`src/rtl/dm_arbiter.sv`:
```
// dm_arbiter: round-robin two-port arbiter/sequencer for a sync-write, async-read data memory
module dm_arbiter #(
  parameter int AW = 5,
  parameter int DW = 32
) (
  input  logic          clk,
  input  logic          rst,
  input  logic          m0_req,
  input  logic          m0_we,
  input  logic [AW-1:0] m0_addr,
  input  logic [DW-1:0] m0_wdata,
  output logic          m0_gnt,
  output logic          m0_rvalid,
  output logic [DW-1:0] m0_rdata,
  input  logic          m1_req,
  input  logic          m1_we,
  input  logic [AW-1:0] m1_addr,
  input  logic [DW-1:0] m1_wdata,
  output logic          m1_gnt,
  output logic          m1_rvalid,
  output logic [DW-1:0] m1_rdata,
  output logic [AW-1:0] dm_addr,
  output logic [DW-1:0] dm_wd,
  output logic          dm_we,
  input  logic [DW-1:0] dm_rd
);
  typedef enum logic [1:0] {IDLE, ACCESS, RESP} state_t;
  state_t state_q, state_d;
  logic rr_ptr_q, rr_ptr_d, owner_q, owner_d, we_q, we_d;
  logic [AW-1:0] addr_q, addr_d;
  logic [DW-1:0] wdata_q, wdata_d, m0_rdata_q, m0_rdata_d, m1_rdata_q, m1_rdata_d;
  logic win, pick;
  assign win  = m0_req | m1_req;
  assign pick = (m0_req & m1_req) ? rr_ptr_q : m1_req;
  always_comb begin
    state_d    = state_q;
    rr_ptr_d   = rr_ptr_q;
    owner_d    = owner_q;
    we_d       = we_q;
    addr_d     = addr_q;
    wdata_d    = wdata_q;
    m0_rdata_d = m0_rdata_q;
    m1_rdata_d = m1_rdata_q;
    if (state_q == IDLE && win) begin
      owner_d  = pick;
      we_d     = pick ? m1_we : m0_we;
      addr_d   = pick ? m1_addr : m0_addr;
      wdata_d  = pick ? m1_wdata : m0_wdata;
      rr_ptr_d = ~pick;
      state_d  = ACCESS;
    end else if (state_q == ACCESS) begin
      state_d    = we_q ? IDLE : RESP;
      m0_rdata_d = (!we_q && !owner_q) ? dm_rd : m0_rdata_q;
      m1_rdata_d = (!we_q && owner_q) ? dm_rd : m1_rdata_q;
    end else if (state_q == RESP) begin
      state_d = IDLE;
    end
  end
  always_ff @(posedge clk) begin
    if (rst) begin
      state_q    <= IDLE;
      rr_ptr_q   <= 1'b0;
      owner_q    <= 1'b0;
      we_q       <= 1'b0;
      addr_q     <= '0;
      wdata_q    <= '0;
      m0_rdata_q <= '0;
      m1_rdata_q <= '0;
    end else begin
      state_q    <= state_d;
      rr_ptr_q   <= rr_ptr_d;
      owner_q    <= owner_d;
      we_q       <= we_d;
      addr_q     <= addr_d;
      wdata_q    <= wdata_d;
      m0_rdata_q <= m0_rdata_d;
      m1_rdata_q <= m1_rdata_d;
    end
  end
  // rst gating keeps an aborted access invisible: no strobe and no memory commit
  assign m0_gnt    = !rst && state_q == ACCESS && !owner_q;
  assign m1_gnt    = !rst && state_q == ACCESS && owner_q;
  assign m0_rvalid = !rst && state_q == RESP && !owner_q;
  assign m1_rvalid = !rst && state_q == RESP && owner_q;
  assign dm_we     = !rst && state_q == ACCESS && we_q;
  assign dm_addr   = addr_q;
  assign dm_wd     = wdata_q;
  assign m0_rdata  = m0_rdata_q;
  assign m1_rdata  = m1_rdata_q;
endmodule

```
`config.mk`:
```
export PLATFORM = ihp-sg13g2
export DESIGN_NAME = dm_arbiter
export DESIGN_NICKNAME = d
export VERILOG_FILES = /design/src/rtl/dm_arbiter.sv
export SDC_FILE = /design/constraint.sdc
export NUM_CORES = 1
export LEC_CHECK = 0
export BUFFER_PORTS_ARGS = -buffer_cell sg13g2_buf_2
export CAP_MARGIN = 20
export CORE_ASPECT_RATIO = 0.6
export CORE_MARGIN = 25
export CORE_UTILIZATION = 25
export CTS_CLUSTER_DIAMETER = 200
export CTS_CLUSTER_SIZE = 6
export DETAILED_ROUTE_END_ITERATION = 12
export PLACE_DENSITY_LB_ADDON = 0.08
export SLEW_MARGIN = 20
export SYNTH_ARGS = -nofsm -noshare
export SYNTH_HDL_FRONTEND = slang
export SYNTH_SLANG_ARGS = --single-unit
```
`constraint.sdc`:
```
create_clock -name clk -period 1.2 [get_ports clk]
set_clock_uncertainty 0.1 [all_clocks]
set_input_delay 0.24 -clock clk [delete_from_list [all_inputs] [get_ports clk]]
set_output_delay 0.24 -clock clk [all_outputs]
set_load 0.05 [all_outputs]
```
# Yosys cells after proc, flatten, opt, wreduce, memory -nomap -nowiden
# Index checks and enable logic that the tools add are counted.
[word_totals] reg_bits=106 inputBits=112 word_cells=42
[op_classes] n_eq_ne=2 muxes=8 bitwise_logic=4 n_reduce_logical=19
[ops] operator="$mux 32" count=1
[ops] operator="$logic_and 1x1->1" count=10
[ops] operator="$mux 2" count=3
[ops] operator="$reduce_and 3->1" count=2
[ops] operator="$mux 5" count=1
[ops] operator="$logic_not 1->1" count=3
[ops] operator="$mux 1" count=3
[ops] operator="$reduce_bool 3->1" count=1
[ops] operator="$eq 2x1->1 const B" count=1
[ops] operator="$eq 2x2->1 const B" count=1
[ops] operator="$logic_not 2->1" count=1
[ops] operator="$not 1->1" count=2
[ops] operator="$reduce_bool 2->1" count=1
[ops] operator="$reduce_or 2->1" count=1
[ops] operator="$and 1x1->1" count=1
[ops] operator="$or 1x1->1" count=1

# Longest topological paths before layout
[logic_depth] word_depth=4 ltp_mapped=6 depth_no_buf=3

# Least setup slack after synthesis
# No wires, ideal clock.
[synth_path] path_kind="input port to output port" start="in rst" end="out dm_we" arrival_time_ns=1.078 required_time_ns=0.860 setup_slack_ns=-0.218 cell_stages=4 path_cell_list="buf_2 > buf_2 > buf_1 > nor3_1"
[synth_between] elab_chain_cells=3
[synth_lines] element="start, declared" line="7" rtl="input logic rst,"
[synth_lines] element="$logic_not 1->1" line="85" rtl="assign dm_we = !rst && state_q == ACCESS && we_q;"
[synth_lines] element="$logic_and 1x1->1 (2 in series)" line="85"
[synth_lines] element="end, declared" line="24" rtl="output logic dm_we,"
# No other way between the ends.

# Worst setup path after layout
[layout_path] start="reg state_q[1]" end="out dm_we"
[layout_between] elab_chain_cells=3
[layout_lines] element="start, declared" line="28" rtl="state_t state_q, state_d;"
[layout_lines] element="start signal, assigned" line="70" rtl="state_q <= state_d;"
[layout_lines] element="$eq 2x1->1" line="85"
[layout_lines] element="$logic_and 1x1->1 (2 in series)" line="85"
# No other way between the ends.

==> impl_metrics.env <==
export IMPL_outcome="finished, violations left"
export IMPL_failed_checks="fanout limit, setup timing"
export IMPL_root_buf_cell="sg13g2_buf_8"
export IMPL_dp_slack_ns=-0.138
export IMPL_ys_ff_latch=106
export IMPL_synth_area_mux_share=0.115
export IMPL_whs_path_depth=3
export IMPL_antenna_cells_inserted=0
export IMPL_pins_over_their_fanout_limit=1
export IMPL_final_min_period_over_clock_period=1.10
export IMPL_path_max_fanout=3
export IMPL_yosys_area_top_type="sg13g2_dfrbpq_1"
export IMPL_vias_per_cell=5.29
export IMPL_num_nets_final=1064
export IMPL_critical_path_cell_chain="nand2b_2, buf_8, nor3_2, buf_8"
export IMPL_fraction_of_the_mapped_netlist_area_in_compound_gates=0.148
export IMPL_metal3_wirelength_um=12100
export IMPL_count_of_final_hold_check_violations=0
export IMPL_design_die_area_mm2=0.0637
export IMPL_grt_start_max_net_pins=17
export IMPL_crit_slowest_cell="sg13g2_dfrbpq_2"
export IMPL_endpoint_with_the_worst_hold_slack="dm_wd[21]"
export IMPL_netlist_top_cells_area="sg13g2_dfrbpq_1 (51%), sg13g2_mux2_1 (11%), sg13g2_a221oi_1 (11%)"
export IMPL_area_delta_synth_final_pct=44.4
export IMPL_pwr_per_cell_area_mw_per_mm2=687
export IMPL_timing_final_setup_violations=5
export IMPL_cts_tree="built"
export IMPL_syn_area_mm2=0.0101
export IMPL_placedInstanceArea_mm2=0.0135
export IMPL_synth_cells=546
export IMPL_length_of_routed_metal4_wiring_um=148
export IMPL_clk_latency_ns=0.30
export IMPL_route_detailed_wl_per_inst_um=30.7
export IMPL_synth_cell_type_count=23
export IMPL_vdd_ir_drop_worst_v=0.00691
export IMPL_number_of_global_route_vias_before_repair=5666
export IMPL_worst_ep_arrival_time_ns=0.98
export IMPL_fp_row_count=40
export IMPL_grt_first_pass_wirelength_um=43200
export IMPL_place_congestion=0.525
export IMPL_stdcell_area_mm2=0.0146
export IMPL_synth_top_flop_cell="sg13g2_dfrbpq_1"
export IMPL_synth_top_cell_area_share=0.514
export IMPL_dr_pass1_iters=6
export IMPL_tritoncts_num_buffers=17
export IMPL_drv_cap=0
export IMPL_gr_total_overflow=0
export IMPL_route_antenna_remaining_nets=0
export IMPL_grt_usage=0.0608
export IMPL_ctsLongestPathBuffers=2
export IMPL_drive_gt1_frac=0.321
export IMPL_number_of_design_rule_violations_left_after_detail_routing=0
export IMPL_post_synth_xor_area_fraction=0
export IMPL_setup_total_negative_slack_ns=-0.411
export IMPL_cp_data_required_time_ns=0.86
export IMPL_multi_input_logic_area_mm2=0.00410
export IMPL_path_common_cell="sg13g2_buf_8"
export IMPL_cp_buffers_inverters=2
export IMPL_period_needed_ns=1.32
export IMPL_wirelength_um=29400
export IMPL_maxSlewHeadroom=0.930
export IMPL_worst_path_dominant_cell_family="simple AND/OR/NAND/NOR gates"
export IMPL_criticalPathCategory="reg -> out"
export IMPL_register_area_mm2=0.00520
export IMPL_r2r_slack_ns=0.05
export IMPL_clock_transition_at_the_register_clock_pins_on_the_worst_setup_and_hold_paths_after_cts_ns=0.03
export IMPL_slew_viol_final=0
export IMPL_ys_warn_count=1
export IMPL_leakagePower_nw=1620
export IMPL_layout_common_cells="sg13g2_buf_2 (234), sg13g2_tiehi (106), sg13g2_dfrbpq_1 (103), sg13g2_nor2b_1 (97), sg13g2_a221oi_1 (76)"
export IMPL_class_of_the_most_critical_hold_timing_path="in -> reg"
export IMPL_fillers=2513
export IMPL_final_common_cell="sg13g2_buf_2"
export IMPL_cpPeakStageDelay_ns=0.18
export IMPL_numPortBuffers=217
export IMPL_reg2reg_to="m0_rdata[22]"
export IMPL_cts_htree_levels=4
export IMPL_routed_via_count=5061
export IMPL_dr_max_layer_used="Metal4"
export IMPL_initial_core_utilization=0.258
export IMPL_setup_worst_path_end_class="output port"
export IMPL_number_of_top_level_pins=218
export IMPL_design_core_area_mm2=0.0391
export IMPL_dp_cells=918
export IMPL_clock_fmax_ghz=0.760
export IMPL_dr_first_iter_drc_count=278
export IMPL_post_layout_nonfiller_instances=956
export IMPL_die_height_um=206
export IMPL_die_width_um=310
export IMPL_synth_comb_area_leader="compound AO/OA/AOI/OAI gates"
export IMPL_finalWorstSetupSlack_ns=-0.115
export IMPL_routedLengthmetal2_um=17100
export IMPL_r2r_worst_path_cells=6
export IMPL_totalPowerFinal_mw=10.0
export IMPL_num_tap_cells=0
export IMPL_worst_hold_startpoint="m0_wdata[21]"
export IMPL_critical_path_reg2reg_startpoint="state_q[1]"
export IMPL_finish_utilization=0.373
export IMPL_worst_pin_slew_ns=0.175
export IMPL_initial_antenna_violation_count=0
export IMPL_startpoint_type="register"
export IMPL_dp_hpwl_um=24500
export IMPL_whs_ns=0.0290
export IMPL_synthesis_area_per_instance_um2=18.5
export IMPL_synth_yosys_seq_area_share=0.514
export IMPL_post_synth_and_or_nand_nor_area_fraction=0.139
export IMPL_setup_repair_after_global_routing_missed_its_margin="yes"
export IMPL_clock_sinks=106
==> worst max-delay path by stage <==
stage,from,end,slack [ns],cells after the start
global route,state_q[1],dm_we,-0.19,4
floorplan,rst,m1_gnt,0.02,4
global placement,m1_req,dm_wd[10],-0.01,6
detailed placement,m1_req,dm_wd[23],-0.14,8
finish,state_q[1],dm_we,-0.12,4
CTS,state_q[1],dm_we,-0.16,4
==> state kept, by name, summed over array words and instances, names as in the netlist <==
name,cells
we_q,1
rr_ptr_q,1
owner_q,1
m1_rdata,32
state_q,2
dm_wd,32
m0_rdata,32
dm_addr,5
==> per-layer routing <==
layer / vias up / global-route usage
Metal3: 45 / 0.0941
Metal1: 2715 / -
Metal2: 2301 / 0.155
Metal5: - / 0
Metal4: 0 / 0
==> cell type report <==
type / instances / area share
clock buffer: 17 / 0.0513
clock inverter: 6 / 0.00224
inverter: 44 / 0.0165
multi-input combinational: 336 / 0.281
sequential: 106 / 0.356
tie: 106 / 0.0527
timing repair buffer: 341 / 0.241
==> kinds of logic after synthesis <==
group / after synthesis
AND/OR/NAND/NOR: 153
buffers and inverters: 103
flip-flops: 106
other: 1
AO/OA/AOI/OAI: 119
multiplexers: 64
==> report_power, final <==
part / switching, mW / total [mW] / internal (mW)
Clock: 1.08 / 3.09 / 2.01
Combinational: 1.00 / 1.73 / 0.725
Sequential: 0.0981 / 5.21 / 5.11
Total: 2.18 / 10.0 / 7.85
==> cells in the mapped netlist (2+ instances only) <==
library cell     number
sg13g2_buf_4          5
sg13g2_a221oi_1      76
sg13g2_inv_1         44
sg13g2_buf_8          6
sg13g2_buf_2         26
sg13g2_o21ai_1       40
sg13g2_and2_1        40
sg13g2_nand2_1        2
sg13g2_nor2b_1       97
sg13g2_nand2b_2       2
sg13g2_buf_1         22
sg13g2_a21oi_1        3
sg13g2_nor2_1         2
sg13g2_mux2_1        64
sg13g2_dfrbpq_1     106
sg13g2_nor3_1         4
==> worst reg2reg max path: stages, from the launching register on <==
cell	delay [ns]
sg13g2_dfrbpq_2	0.18
sg13g2_nand2b_2	0.12
sg13g2_buf_1	0.09
sg13g2_nor3_2	0.11
sg13g2_buf_8	0.13
sg13g2_buf_2	0.13
sg13g2_mux2_1	0.18
==> what timing repair did <==
item                                   4_1_cts  5_1_grt
setup endpoints to repair                    9       59
setup buffers                                4        2
hold buffers                                 9        0
endpoints found under the hold margin        9        0
resized for setup                           20        7
pin swaps                                    5       14
No activity file was read; power rests on OpenSTA's default activity.
